--- config.mk ---
export PLATFORM = ihp-sg13g2
export DESIGN_NAME = fifo_wr_arbiter_flat
export DESIGN_NICKNAME = d
export VERILOG_FILES = /design/src/rtl/fifo_wr_arbiter_if.sv /design/src/rtl/fifo_wr_arbiter.sv /design/src/flat_wrapper.sv
export SDC_FILE = /design/constraint.sdc
export NUM_CORES = 1
export LEC_CHECK = 0
export BUFFER_PORTS_ARGS = -buffer_cell sg13g2_buf_2
export CAP_MARGIN = 20
export CORE_MARGIN = 20
export CORE_UTILIZATION = 35
export CTS_CLUSTER_SIZE = 8
export DETAILED_ROUTE_END_ITERATION = 16
export MAX_ROUTING_LAYER = Metal4
export PLACE_DENSITY = 0.63
export RECOVER_POWER = 50
export SYNTH_ARGS = -nofsm -noshare
export SYNTH_HDL_FRONTEND = slang
export SYNTH_SLANG_ARGS = --single-unit
export TNS_END_PERCENT = 20
--- constraint.sdc ---
create_clock -name clk -period 2.2 [get_ports clk]
set_input_delay 0.11 -clock clk [delete_from_list [all_inputs] [get_ports clk]]
set_output_delay 0.11 -clock clk [all_outputs]
set_load 0.02 [all_outputs]
--- src/rtl/fifo_wr_arbiter_if.sv ---
// fifo_wr_arbiter_if: requester streams plus FIFO write-side signals shared by
// the arbiter (master) and the requesters/FIFO around it (slave).
interface fifo_wr_arbiter_if #(
    parameter int NREQ   = 4,
    parameter int DWIDTH = 8
);
    logic [NREQ-1:0]        req_valid;
    logic [NREQ-1:0]        req_last;
    logic [NREQ*DWIDTH-1:0] req_data;
    logic [NREQ-1:0]        req_ready;
    logic [NREQ-1:0]        grant;
    logic                   busy;
    logic                   fifo_full;
    logic                   fifo_wren;
    logic [DWIDTH-1:0]      fifo_din;

    modport master (
        input  req_valid, req_last, req_data, fifo_full,
        output req_ready, grant, busy, fifo_wren, fifo_din
    );

    modport slave (
        output req_valid, req_last, req_data, fifo_full,
        input  req_ready, grant, busy, fifo_wren, fifo_din
    );
endinterface

--- src/rtl/fifo_wr_arbiter.sv ---
// fifo_wr_arbiter: shares one FIFO write port between NREQ requesters.
// Round-robin choice in IDLE, then the owner keeps the port until its req_last
// beat. Define ARB_BURST_LIMIT_EN to also end a grant after MAX_BURST beats.
module fifo_wr_arbiter #(
    parameter int NREQ      = 4,
    parameter int DWIDTH    = 8,
    parameter int MAX_BURST = 8
) (
    input logic               clk,
    input logic               rst,
    fifo_wr_arbiter_if.master bus
);
    localparam int IW = $clog2(NREQ);

    typedef enum logic {IDLE, GRANT} state_t;

    state_t          state;
    logic [NREQ-1:0] cur_grant;
    logic            cur_busy;
    logic [IW-1:0]   owner;
    logic [IW-1:0]   last_winner;
    logic [IW-1:0]   winner;
    logic [IW-1:0]   cand;
    logic            any_req;
    logic            beat;
    logic            pkt_end;

`ifdef ARB_BURST_LIMIT_EN
    localparam int CW = $clog2(MAX_BURST + 1);
    logic [CW-1:0]   beat_count;
    logic            burst_done;
    // the beat being accepted now is the MAX_BURST-th of this grant
    assign burst_done = (beat_count == CW'(MAX_BURST - 1));
`endif

    // Round-robin pick: first valid requester after the previous winner
    always_comb begin
        winner  = last_winner;
        any_req = 1'b0;
        cand    = '0;
        for (int unsigned i = 1; i <= NREQ; i++) begin
            cand = IW'((32'(last_winner) + i) % NREQ);
            if (!any_req && bus.req_valid[cand]) begin
                winner  = cand;
                any_req = 1'b1;
            end
        end
    end

    // Beat acceptance and end-of-grant detection for the current owner
    always_comb begin
        beat    = cur_busy & ~rst & bus.req_valid[owner] & ~bus.fifo_full;
`ifdef ARB_BURST_LIMIT_EN
        pkt_end = beat & (bus.req_last[owner] | burst_done);
`else
        pkt_end = beat & bus.req_last[owner];
`endif
    end

    assign bus.req_ready = (cur_busy && !rst && !bus.fifo_full) ? cur_grant : '0;
    assign bus.fifo_wren = beat;
    assign bus.fifo_din  = cur_busy ? bus.req_data[32'(owner) * DWIDTH +: DWIDTH] : '0;
    assign bus.grant     = cur_grant;
    assign bus.busy      = cur_busy;

    // Arbitration FSM with registered grant/busy and fairness pointer
    always_ff @(posedge clk) begin
        if (rst) begin
            state       <= IDLE;
            cur_grant   <= '0;
            cur_busy    <= 1'b0;
            owner       <= '0;
            last_winner <= IW'(NREQ - 1);
`ifdef ARB_BURST_LIMIT_EN
            beat_count  <= '0;
`endif
        end else begin
            case (state)
                IDLE: begin
                    if (any_req) begin
                        state       <= GRANT;
                        cur_grant   <= NREQ'(1) << winner;
                        cur_busy    <= 1'b1;
                        owner       <= winner;
                        last_winner <= winner;
`ifdef ARB_BURST_LIMIT_EN
                        beat_count  <= '0;
`endif
                    end
                end
                GRANT: begin
`ifdef ARB_BURST_LIMIT_EN
                    if (beat) begin
                        beat_count <= beat_count + 1'b1;
                    end
`endif
                    if (pkt_end) begin
                        state     <= IDLE;
                        cur_grant <= '0;
                        cur_busy  <= 1'b0;
                    end
                end
                default: begin
                    state     <= IDLE;
                    cur_grant <= '0;
                    cur_busy  <= 1'b0;
                end
            endcase
        end
    end
endmodule

--- src/flat_wrapper.sv ---
// flat-port wrapper written by rule: the top's interface ports become plain ports
module fifo_wr_arbiter_flat 
#(
    parameter int NREQ      = 4,
    parameter int DWIDTH    = 8,
    parameter int MAX_BURST = 8
)
  (clk, rst, bus_req_valid, bus_req_last, bus_req_data, bus_fifo_full, bus_req_ready, bus_grant, bus_busy, bus_fifo_wren, bus_fifo_din);
  fifo_wr_arbiter_if #(.NREQ(NREQ), .DWIDTH(DWIDTH)) bus_i ();
  input logic clk;
  input logic rst;
  input wire logic [$bits(bus_i.req_valid)-1:0] bus_req_valid;
  input wire logic [$bits(bus_i.req_last)-1:0] bus_req_last;
  input wire logic [$bits(bus_i.req_data)-1:0] bus_req_data;
  input wire logic [$bits(bus_i.fifo_full)-1:0] bus_fifo_full;
  output wire logic [$bits(bus_i.req_ready)-1:0] bus_req_ready;
  output wire logic [$bits(bus_i.grant)-1:0] bus_grant;
  output wire logic [$bits(bus_i.busy)-1:0] bus_busy;
  output wire logic [$bits(bus_i.fifo_wren)-1:0] bus_fifo_wren;
  output wire logic [$bits(bus_i.fifo_din)-1:0] bus_fifo_din;
  assign bus_i.req_valid = bus_req_valid;
  assign bus_i.req_last = bus_req_last;
  assign bus_i.req_data = bus_req_data;
  assign bus_i.fifo_full = bus_fifo_full;
  assign bus_req_ready = bus_i.req_ready;
  assign bus_grant = bus_i.grant;
  assign bus_busy = bus_i.busy;
  assign bus_fifo_wren = bus_i.fifo_wren;
  assign bus_fifo_din = bus_i.fifo_din;
  fifo_wr_arbiter #(.NREQ(NREQ), .DWIDTH(DWIDTH), .MAX_BURST(MAX_BURST)) u_core (.clk(clk), .rst(rst), .bus(bus_i));
endmodule
### After elaboration in Yosys (flattened, before gate mapping)

Index checks and enable logic that the tools add are counted.

| cells by class | value |
|---|---|
| reductions and logical operators | 12 |
| bitwise operators | 7 |
| $add $sub $neg | 4 |
| shifts and indexed selects | 2 |
| muxes and demuxes | 31 |
| equal/unequal tests | 2 |
| $lt $le $gt $ge | 5 |

Operators with widths:

| cell | count |
|---|---|
| variable part select 32 x 6 -> 8 bit | 1 |
| less-than comparator 2 x 3 -> 1 bit (second input constant) | 5 |
| 2-to-1 mux 1 bit | 14 |
| binary-select mux 1 bit (select 2 bit) | 6 |
| 2-to-1 mux 4 bit | 3 |
| 2-to-1 mux 2 bit | 4 |
| 2-to-1 mux 8 bit | 1 |
| case mux 4 bit (2 select lines) | 1 |
| logical AND 1 bit | 5 |
| logical NOT 1 bit | 5 |
| adder 2 x 1 -> 2 bit (second input constant) | 2 |
| adder 2 bit (second input constant) | 2 |
| AND 1 bit | 4 |
| case mux 1 bit (2 select lines) | 2 |
| AND reduction 2 bit | 2 |
| left shift 1 x 2 -> 4 bit (first input constant) | 1 |
| NOT 1 bit | 3 |
| inequality test 2 x 1 -> 1 bit (second input constant) | 1 |
| inequality test 2 bit (second input constant) | 1 |

| word-level totals | value |
|---|---|
| register bits | 10 |
| word-level logic and storage cells | 68 |

### Logic depth before layout (Yosys ltp)

Gate-level depths: netlist of run 1.

| depth | value |
|---|---|
| word-level depth | 16 |
| mapped depth | 6 |

### Worst setup path after synthesis of run 1

Ideal clock, no wire load.

| timing path | value |
|---|---|
| path type | flip-flop to flip-flop |
| start point | register u_core.owner[1] |
| end point | register u_core.cur_grant[0] (netlist: u_core.bus.grant[0]) |
| buffers on the path | 1 |
| arrival | 1.008 ns |
| period minus slack after synthesis | 1.130 ns |
| cell stages (with the launch flop) | 7 |
| slack | 1.070 ns |
| setup time | 0.122 ns |
| cell sequence | dfrbpq_1 -> mux4_1 -> and3_1 -> and3_1 -> or2_1 -> buf_4 -> mux2_1 |

| between the ends | value |
|---|---|
| longest elaborated chain between the ends | 7 |
| elaborated cells on any way between the ends | 9 |
| classes of those cells | eq/ne: 1; mux: 4; bitwise: 3; reduce/logical: 1 |

RTL lines:

| element | line | source |
|---|---|---|
| start, declared | fifo_wr_arbiter.sv:20 | `logic [IW-1:0] owner;` |
| start signal, assigned | fifo_wr_arbiter.sv:84 | `owner <= winner;` |
| binary-select mux 1 bit (select 2 bit) | fifo_wr_arbiter.sv:52 | `beat = cur_busy & ~rst & bus.req_valid[owner] & ~bus.fifo_full;` |
| 2-to-1 mux 1 bit (not written as such) | fifo_wr_arbiter.sv:52 |  |
| AND 1 bit (2 in series) | fifo_wr_arbiter.sv:52 |  |
| named net bus_fifo_wren | flat_wrapper.sv:19 | `output wire logic [$bits(bus_i.fifo_wren)-1:0] bus_fifo_wren;` |
| AND 1 bit | fifo_wr_arbiter.sv:56 | `pkt_end = beat & bus.req_last[owner];` |
| inequality test 2 bit (no line) | n/a |  |
| AND reduction 2 bit (no line) | n/a |  |
| end signal, assigned | fifo_wr_arbiter.sv:82 | `cur_grant <= NREQ'(1) << winner;` |
| end, declared | fifo_wr_arbiter.sv:18 | `logic [NREQ-1:0] cur_grant;` |

The timed path passes the listed nets, and every way through them passes these cells. The select of a mux whose other input is x is not followed.
A chain may end at the register's enable or synchronous reset.

### Final worst setup path of run 1

| timing path | value |
|---|---|
| start point | register u_core.owner[0] |
| end point | output bus_fifo_din[0] |

| between the ends | value |
|---|---|
| longest elaborated chain between the ends | 2 |

RTL lines:

| element | line | source |
|---|---|---|
| variable part select 32 x 6 -> 8 bit | fifo_wr_arbiter.sv:62 | `assign bus.fifo_din = cur_busy ? bus.req_data[32'(owner) * DWIDTH +: DWIDTH] : '0;` |
| 2-to-1 mux 8 bit | fifo_wr_arbiter.sv:62 |  |
| end, declared | flat_wrapper.sv:20 | `output wire logic [$bits(bus_i.fifo_din)-1:0] bus_fifo_din;` |

Every way passes these cells.

==> flow_metrics.env, run 1 <==
export IMPL_outcome="complete, no violations"
export IMPL_fin_tns_setup_ns=0
export IMPL_critPathLaunchType="flip-flop"
export IMPL_cts_max_level=1
export IMPL_power_leakage_uw=0.126
export IMPL_antenna_found_initial=0
export IMPL_wl_per_cell_um=27.3
export IMPL_cts_made_buffers=3
export IMPL_crit_end="bus_fifo_din[0]"
export IMPL_core_um2=4040
export IMPL_cts_tree="built"
export IMPL_postCtsHoldBufs=0
export IMPL_arrival_ns=1.26
export IMPL_pwr_share_seq_pct=56.9
export IMPL_fp_dieW_um=107
export IMPL_end_kind="output pin"
export IMPL_ys_seq_area_share_pct=31.3
export IMPL_route_antenna_remaining_nets=0
export IMPL_reg2reg_from="u_core.owner[0]"
export IMPL_dp_hpwl_um=3900
export IMPL_clk_pin_slew_ns=0.06
export IMPL_final_max_slew_violation_count=0
export IMPL_cp_num_cells=4
export IMPL_synth_top_area_share_pct=31.3
export IMPL_insertedDiodeCount=0
export IMPL_clockRootBuffer="buf_2"
export IMPL_mostFrequentLayoutCell="buf_2"
export IMPL_grt_max_degree=9
export IMPL_grt_busiest_layer="Metal2"
export IMPL_setup_ws_ns=0.829
export IMPL_tap_cells=0
export IMPL_finalWirelength_um=4400
export IMPL_slew_headroom_pct=87.9
export IMPL_drtIter0Drc=44
export IMPL_hold_depth=3
export IMPL_hp_class="input port to flip-flop"
export IMPL_clkPwrFrac_pct=13.4
export IMPL_ff2ff_setup_slack_ns=0.95
export IMPL_viasPerCell=5.35
export IMPL_core_rowCount=16
export IMPL_nNetsFinal=206
export IMPL_irDropWorstVdd_uv=3140
export IMPL_comb_power_share_pct=29.7
export IMPL_period_share_pct=62.3
export IMPL_finalClockSkew_ns=0.00610
export IMPL_io_pins=61
export IMPL_initial_core_util_pct=38.8
export IMPL_cts_setup_buffers=0
export IMPL_grt_pass1_wl_um=6440
export IMPL_grt_pass1_vias=927
export IMPL_critical_path_buf_inv_count=2
export IMPL_yosys_top_cells_area="dfrbpq_1, mux4_1, and2_1"
export IMPL_die_h_um=107
export IMPL_firstDrtPassIters=4
export IMPL_path_delay_family="flip-flops"
export IMPL_hold_start="rst"
export IMPL_use_metal2_pct=16.3
export IMPL_switching_share_pct=22.3
export IMPL_syn_avg_cell_area_um2=17.6
export IMPL_route_detailed_drc=0
export IMPL_grt_ovfl_total=0
export IMPL_cp_cell_sequence="buf_1, mux4_1, and2_1, buf_2"
export IMPL_finalCriticalPeriod_ns=1.37
export IMPL_finalSetupViolations=0
export IMPL_gr_usage_all_layers_pct=7.64
export IMPL_cts_max_path_buffers=2
export IMPL_rsz0062_at_grt="false"
export IMPL_fanout_violations=0
export IMPL_r2r_end="u_core.bus.grant[0]"
export IMPL_cpMaxStageDelayCell="dfrbpq_1"
export IMPL_p_sw_uw=105
export IMPL_grtUsagemetal3_pct=6.85
export IMPL_num_vias=861
export IMPL_drive_gt1_share_pct=34.8
export IMPL_io_buffers=60
export IMPL_synth_cell_area_um2=1570
export IMPL_synth_warnings=1
export IMPL_worst_pin_slew_ns=0.302
export IMPL_p_int_uw=366
export IMPL_slowest_delay_ns=0.38
export IMPL_startpoint="u_core.owner[0]"
export IMPL_syn2layout_area_growth_pct=37.8
export IMPL_worstPathMaxFanout=8
export IMPL_crit_type="flip-flop to output pin"
export IMPL_p_per_area_nw_per_um2=218
export IMPL_pre_cts_ws_ns=0.976
export IMPL_cts_repair_resized=0
export IMPL_r2r_cells=5
export IMPL_fmax_mhz=730
export IMPL_routabilityCongestion=0.616
export IMPL_maxCapViolCount=0
export IMPL_worstPathRequired_ns=2.09
export IMPL_die_area_um2=11400
export IMPL_synth_flop_cell="dfrbpq_1"
export IMPL_finalHoldViolations=0
export IMPL_synth_cell_types=24
export IMPL_final_cell_mix="buf_2, buf_1, and2_1"
export IMPL_synth_seq_cells=10
export IMPL_clkSinkCount=10
export IMPL_metal4_usage_pct=0
export IMPL_synth_top_cell_by_area="dfrbpq_1"
export IMPL_synthCells=89
export IMPL_clk_latency_ns=0.16
-- cells by family (layout without fill, tap and decap cells) --
group	count (synthesis)	after routing	synth area share [%]
compound gates	11	11	6.60
buf+inv	6	69	4.40
flops	10	10	31.3
mux	15	15	30.1
other cells	1	10	0.463
simple gates	46	46	27.2
-- worst min-delay path by stage --
stage               slack, ns                   to
floorplan                0.28  u_core.bus.grant[2]
global placement         0.35      u_core.owner[1]
detailed placement       0.35      u_core.owner[1]
CTS                      0.22  u_core.bus.grant[2]
global route             0.22  u_core.bus.grant[2]
finish                   0.22  u_core.bus.grant[2]
-- sequential cells by signal (all words and copies together) (netlist names) --
| signal | count |
|---|---|
| u_core.state | 1 |
| u_core.last_winner | 2 |
| u_core.owner | 2 |
| u_core.bus.busy | 1 |
| u_core.bus.grant | 4 |
-- worst register-to-register path, delay by kind of cell, from the launching register on --
kind	cells	stage delay (ns)
flip-flops	1	0.38
multiplexers	2	0.34
AND/OR/NAND/NOR	3	0.42
-- metal layers --
| layer | part of all wire (%) | wire length, um |
|---|---|---|
| Metal3 | 33 | 1450 |
| Metal5 | 0 | 0 |
| Metal2 | 67 | 2930 |
| Metal4 | 0.48 | 21 |
-- stage by stage --
| stage | util (%) | cell area, um^2 | hold WS (ns) | instances | total power (uW) |
|---|---|---|---|---|---|
| after floorplan | - | 1630 | 0.276 | 98 | 364 |
| final | 53.6 | 2160 | 0.220 | 161 | 471 |
| after global routing | 53.6 | 2160 | 0.216 | 161 | 493 |
| after global placement | 53.3 | 2150 | 0.345 | 158 | 411 |
| after detailed placement | 53.3 | 2150 | 0.351 | 158 | 414 |
| after CTS | 54.0 | 2180 | 0.217 | 161 | 477 |
-- cell type report --
class	instances	area, um^2
Clock buffer	3	27.2
Fill cell	254	1870
Inverter	1	5.44
Multi-Input combinational cell	72	1000
Sequential cell	10	490
Tie cell	10	72.6
Timing Repair Buffer	65	564
-- cell usage after synthesis (all sizes together), types with 4 or more instances --
cell type	count
a21oi	5
and2	13
buf	5
dfrbpq	10
mux2	5
mux4	10
nand2	4
nor2	6
nor2b	7
nor4	5
o21ai	5
-- power by group through the flow --
| stage | Clock [uW] | Combinational [uW] | Sequential (uW) |
|---|---|---|---|
| final | 63.0 | 140 | 268 |
| after global routing | 72.2 | 151 | 270 |
| after CTS | 66.4 | 142 | 268 |
| after detailed placement | 0 | 142 | 272 |
| after global placement | 0 | 140 | 271 |
| after floorplan | 0 | 95.0 | 269 |
(Power assumes the default switching activity.)
==> run 2, diff against run 1 <==
--- a/config.mk
+++ b/config.mk
@@ -12,7 +12,7 @@
 export CTS_CLUSTER_SIZE = 8
 export DETAILED_ROUTE_END_ITERATION = 16
 export MAX_ROUTING_LAYER = Metal4
-export PLACE_DENSITY = 0.63
+export PLACE_DENSITY = 0.66
 export RECOVER_POWER = 50
 export SYNTH_ARGS = -nofsm -noshare
 export SYNTH_HDL_FRONTEND = slang
==> constraint.sdc (replaced) <==
create_clock -name clk -period 1.1 [get_ports clk]
set_input_delay 0.055 -clock clk [delete_from_list [all_inputs] [get_ports clk]]
set_output_delay 0.055 -clock clk [all_outputs]
set_load 0.02 [all_outputs]
==> run 2 against run 1 <==
- clock skew shrank 0.0020 ns
- sequential share of layout area decreased by 0.46 points
- critical path type is now flip-flop to flip-flop
- critical path depth up 1
- clock-buffer cell count is the same
==> flow_metrics.env, run 2 (synthesis results as in run 1) <==
export IMPL_outcome="complete, no violations"
export IMPL_insertedDiodeCount=0
export IMPL_drive_gt1_share_pct=38.8
export IMPL_io_pins=61
export IMPL_p_per_area_nw_per_um2=430
export IMPL_wl_per_cell_um=25.8
export IMPL_fanout_violations=0
export IMPL_tap_cells=0
export IMPL_clk_pin_slew_ns=0.06
export IMPL_pwr_share_seq_pct=55.6
export IMPL_num_vias=892
export IMPL_initial_core_util_pct=38.8
export IMPL_path_delay_family="simple AND/OR/NAND/NOR gates"
export IMPL_core_um2=4040
export IMPL_routabilityCongestion=0.653
export IMPL_period_share_pct=95.6
export IMPL_finalSetupViolations=0
export IMPL_gr_usage_all_layers_pct=7.38
export IMPL_mostFrequentLayoutCell="buf_2"
export IMPL_die_area_um2=11400
export IMPL_die_h_um=107
export IMPL_hold_end="u_core.bus.grant[2]"
export IMPL_crit_type="flip-flop to flip-flop"
export IMPL_p_sw_uw=212
export IMPL_nNetsFinal=210
export IMPL_grt_pass1_wl_um=6360
export IMPL_grt_ovfl_total=0
export IMPL_p_int_uw=740
export IMPL_arrival_ns=1.10
export IMPL_clkPwrFrac_pct=13.4
export IMPL_firstDrtPassIters=4
export IMPL_finalWirelength_um=4260
export IMPL_finalHoldViolations=0
export IMPL_worst_pin_slew_ns=0.273
export IMPL_r2r_cells=5
export IMPL_cp_cell_sequence="mux4_1, and3_2, and3_1, or2_2, mux2_1"
export IMPL_cts_max_path_buffers=2
export IMPL_grt_max_degree=9
export IMPL_critical_path_buf_inv_count=0
export IMPL_largest_reg_flops=4
export IMPL_route_antenna_remaining_nets=0
export IMPL_core_rowCount=16
export IMPL_finalClockSkew_ns=0.00408
export IMPL_viasPerCell=5.41
export IMPL_hold_depth=3
export IMPL_worstPathRequired_ns=1.15
export IMPL_hold_start="rst"
export IMPL_power_leakage_uw=0.124
export IMPL_end_kind="flip-flop"
export IMPL_final_cell_mix="buf_2, and2_1, buf_1, mux4_1, tiehi"
export IMPL_route_detailed_drc=0
export IMPL_r2r_end="u_core.bus.grant[1]"
export IMPL_comb_power_share_pct=31.0
export IMPL_reg2reg_from="u_core.owner[1]"
export IMPL_postCtsHoldBufs=0
export IMPL_clkSinkCount=10
export IMPL_grt_pass1_vias=936
export IMPL_cpMaxStageDelayCell="dfrbpq_2"
export IMPL_cts_max_level=1
export IMPL_slew_headroom_pct=89.1
export IMPL_clockRootBuffer="buf_2"
export IMPL_antenna_found_initial=0
export IMPL_final_max_slew_violation_count=0
export IMPL_io_buffers=60
export IMPL_cts_setup_buffers=0
export IMPL_critPathLaunchType="flip-flop"
export IMPL_cts_tree="built"
export IMPL_switching_share_pct=22.3
export IMPL_irDropWorstVdd_uv=5670
export IMPL_worstPathMaxFanout=4
export IMPL_rsz0062_at_grt="true"
export IMPL_fp_dieW_um=107
export IMPL_finalCriticalPeriod_ns=1.05
export IMPL_slowest_delay_ns=0.20
export IMPL_drtIter0Drc=36
export IMPL_whs_ns=0.168
export IMPL_clk_latency_ns=0.16
export IMPL_fmax_mhz=951
export IMPL_total_power_uw=951
export IMPL_syn2layout_area_growth_pct=41.2
export IMPL_nFillCells=247
export IMPL_hp_class="input port to flip-flop"
export IMPL_ff2ff_setup_slack_ns=0.05
export IMPL_cts_made_buffers=3
export IMPL_dp_hpwl_um=3850
export IMPL_maxCapViolCount=0
## run 2: layout make-up
cell class / count / area [um^2] / area share [%]
sequential: 10 / 492 / 22.2
clock buffer: 3 / 27.2 / 1.23
inverter: 1 / 5.44 / 0.246
timing repair buffer: 69 / 613 / 27.7
tie: 10 / 72.6 / 3.28
multi-input combinational: 72 / 1000 / 45.3
## run 2: how the worst max path moves through the flow
stage,startpoint,end,slack (ns),depth (start not counted)
final,u_core.owner[1],u_core.bus.grant[1],0.05,5
after global routing,u_core.owner[1],u_core.bus.grant[1],-0.003,5
after CTS,u_core.owner[1],u_core.bus.grant[1],-0.0007,5
after detailed placement,u_core.owner[1],u_core.bus.grant[1],0.02,5
after global placement,u_core.owner[1],u_core.bus.grant[0],0.03,5
after floorplan,u_core.owner[1],u_core.bus.grant[0],-0.006,6
## run 2: layer usage
layer   routed length, um  vias to the layer above  global-route usage (%)  share of wire (%)
Metal3               1440                       15                    6.82                 34
Metal1                  -                      485                       -                  -
Metal4                 56                        0                       0                1.3
Metal2               2760                      392                    15.5                 65
Metal5                  0                        -                       -                  0
## run 2: per-stage QoR
stage	utilization [%]	setup TNS (ns)	worst slack, ns	instance area [um^2]	std cells
after floorplan	-	-0.0226	-0.00564	1630	98
after global placement	54.0	0	0.0255	2180	162
after detailed placement	54.0	0	0.0176	2180	162
after CTS	54.8	-0.000715	-0.000715	2210	165
after global routing	54.9	-0.00329	-0.00319	2210	165
final	54.9	0	0.0484	2210	165
## run 2: repair_timing
action | 4_1_cts | 5_1_grt
hold endpoints to repair | 0 | 0
gates resized for setup | 3 | 4
pin swaps | 0 | 1
endpoints found under the setup margin | 9 | 9
gates cloned | 0 | 0
## run 2: power by group through the flow
stage / clock [uW] / sequential (uW) / combinational (uW)
global placement: 0 / 534 / 291
detailed placement: 0 / 536 / 294
global route: 142 / 530 / 318
finish: 128 / 529 / 295
CTS: 132 / 528 / 296
floorplan: 0 / 537 / 190
## run 2: worst reg2reg max path: cells and delay by family (launching register included)
| family | cells | stage delay, ns |
|---|---|---|
| flip-flops | 1 | 0.20 |
| AND/OR/NAND/NOR | 3 | 0.39 |
| multiplexers | 2 | 0.35 |
==> run 3, diff against run 2 <==
--- a/config.mk
+++ b/config.mk
@@ -12,7 +12,7 @@
 export CTS_CLUSTER_SIZE = 8
 export DETAILED_ROUTE_END_ITERATION = 16
 export MAX_ROUTING_LAYER = Metal4
-export PLACE_DENSITY = 0.66
+export PLACE_DENSITY = 0.63
 export RECOVER_POWER = 50
 export SYNTH_ARGS = -nofsm -noshare
 export SYNTH_HDL_FRONTEND = slang
==> constraint.sdc (replaced) <==
create_clock -name clk -period 1 [get_ports clk]
set_input_delay 0.05 -clock clk [delete_from_list [all_inputs] [get_ports clk]]
set_output_delay 0.05 -clock clk [all_outputs]
set_load 0.02 [all_outputs]
==> run 3 against run 2 <==
- the flow now finishes with violations (negative setup slack)
- register-to-register slack lost 0.08 ns
- maximum frequency grew 1.9%
- critical path depth is the same
- routed wire length grew 4.7%
- hold slack lost 0.012 ns
- combinational power grew 16%
- core utilization grew 2.6 points
- worst setup slack lost 0.080 ns
==> flow_metrics.env, run 3 (synthesis results as in run 1) <==
export IMPL_outcome="complete, but fails checks"
export IMPL_violations="negative setup slack"
export IMPL_path_delay_family="simple AND/OR/NAND/NOR gates"
export IMPL_worstPathMaxFanout=4
export IMPL_grt_ovfl_total=0
export IMPL_grt_pass1_wl_um=6520
export IMPL_route_detailed_drc=0
export IMPL_route_metal4_wl_um=48
export IMPL_grt_pass1_vias=921
export IMPL_num_vias=894
export IMPL_syn2layout_area_growth_pct=47.9
export IMPL_hp_class="input port to flip-flop"
export IMPL_cts_max_level=1
export IMPL_critical_path_buf_inv_count=0
export IMPL_arrival_ns=1.08
export IMPL_firstDrtPassIters=4
export IMPL_clkSinkCount=10
export IMPL_die_area_um2=11400
export IMPL_nFillCells=243
export IMPL_cpMaxStageDelayCell="dfrbpq_2"
export IMPL_viasPerCell=5.23
export IMPL_core_um2=4040
export IMPL_io_buffers=60
export IMPL_stdcell_area_um2=2320
export IMPL_routabilityCongestion=0.574
export IMPL_core_rowCount=16
export IMPL_power_leakage_uw=0.119
export IMPL_multi_input_area_um2=1000
export IMPL_fmax_mhz=969
export IMPL_clockRootBuffer="buf_2"
export IMPL_fanout_violations=0
export IMPL_finalCriticalPeriod_ns=1.03
export IMPL_io_pins=61
export IMPL_finalClockSkew_ns=0.00547
export IMPL_clk_pin_slew_ns=0.06
export IMPL_mostFrequentLayoutCell="buf_2"
export IMPL_irDropWorstVdd_uv=6130
export IMPL_largest_reg_flops=4
export IMPL_gr_usage_all_layers_pct=7.60
export IMPL_die_h_um=107
export IMPL_wl_per_cell_um=26.1
export IMPL_antenna_found_initial=0
export IMPL_pre_cts_ws_ns=-0.0684
export IMPL_cts_max_path_buffers=2
export IMPL_dpl_cell_area_um2=2210
export IMPL_final_max_slew_violation_count=0
export IMPL_cts_tree="built"
export IMPL_finalSetupViolations=5
export IMPL_initial_core_util_pct=38.8
export IMPL_slew_headroom_pct=92.1
export IMPL_slowest_delay_ns=0.20
export IMPL_clk_latency_ns=0.16
export IMPL_worstPathRequired_ns=1.04
export IMPL_worst_pin_slew_ns=0.197
export IMPL_finalWirelength_um=4460
export IMPL_finalHoldViolations=0
export IMPL_period_share_pct=103
export IMPL_fp_dieW_um=107
export IMPL_critPathLaunchType="flip-flop"
export IMPL_final_cell_mix="buf_2, buf_1, and2_1, mux4_1, tiehi"
export IMPL_grt_max_degree=9
export IMPL_drive_gt1_share_pct=39.8
export IMPL_tap_cells=0
export IMPL_maxCapViolCount=0
export IMPL_postCtsHoldBufs=0
export IMPL_route_metal3_wl_um=1420
export IMPL_rsz0062_at_grt="true"
export IMPL_insertedDiodeCount=0
export IMPL_drtIter0Drc=17
export IMPL_route_antenna_remaining_nets=0
export IMPL_seq_area_um2=494
export IMPL_crit_type="flip-flop to flip-flop"
export IMPL_dp_hpwl_um=3920
export IMPL_nNetsFinal=216
export IMPL_end_kind="flip-flop"
export IMPL_p_per_area_nw_per_um2=461
export IMPL_wl_metal2_um=2990
export IMPL_setup_ws_ns=-0.0316
export IMPL_cp_cell_sequence="mux4_1, and3_2, and3_1, or2_2, mux2_1"
export IMPL_cts_made_buffers=3
## run 3: cell types whose count changed in the layout (fill, tap and decap cells not counted), sizes merged
| cell | change |
|---|---|
| buf | +6 |
## run 3: repair_timing
item / CTS / global route
gates resized for setup: 7 / 4
pin swaps: 2 / 1
setup buffers: 1 / 1
gates cloned: 0 / 0
endpoints found under the setup margin: 12 / 14
## run 3: layout make-up
class                      count  share of cell area [%]
multi-input combinational     72                    43.3
clock buffer                   3                    1.17
timing repair buffer          75                    30.9
sequential                    10                    21.3
inverter                       1                   0.235
tie                           10                    3.13
## run 3: worst min-delay path, stage by stage
cell     delay (ns)
buf_2          0.09
nor2b_1        0.04
mux2_1         0.10
## run 3: final timing paths
| check | end | from | cells after the start | slack [ns] |
|---|---|---|---|---|
| setup reg to reg | u_core.bus.grant[0] | u_core.owner[1] | 5 | -0.03 |
| hold reg to reg | u_core.bus.grant[2] | u_core.bus.grant[2] | 2 | 0.40 |
| setup / recovery | u_core.bus.grant[0] | u_core.owner[1] | 5 | -0.03 |
| hold / removal | u_core.bus.grant[2] | rst | 3 | 0.16 |
## run 3: per-stage QoR
stage / power, uW / hold slack, ns / util [%] / setup TNS (ns) / instances
floorplan: 800 / 0.216 / - / -0.423 / 98
global placement: 912 / 0.317 / 54.8 / -0.196 / 166
detailed placement: 917 / 0.316 / 54.8 / -0.262 / 166
CTS: 1070 / 0.154 / 56.5 / -0.315 / 170
global route: 1120 / 0.149 / 57.5 / -0.603 / 171
finish: 1070 / 0.157 / 57.5 / -0.113 / 171
## run 3: metal layers
| layer | GRT usage [%] | share of wire (%) |
|---|---|---|
| Metal3 | 6.79 | 32 |
| Metal5 | - | 0 |
| Metal2 | 16.3 | 67 |
| Metal4 | 0 | 1.1 |
## run 3: where the power goes
part	switching, uW	internal (uW)
Sequential	19.7	565
Clock	81.2	59.7
Combinational	137	205
Total	238	830
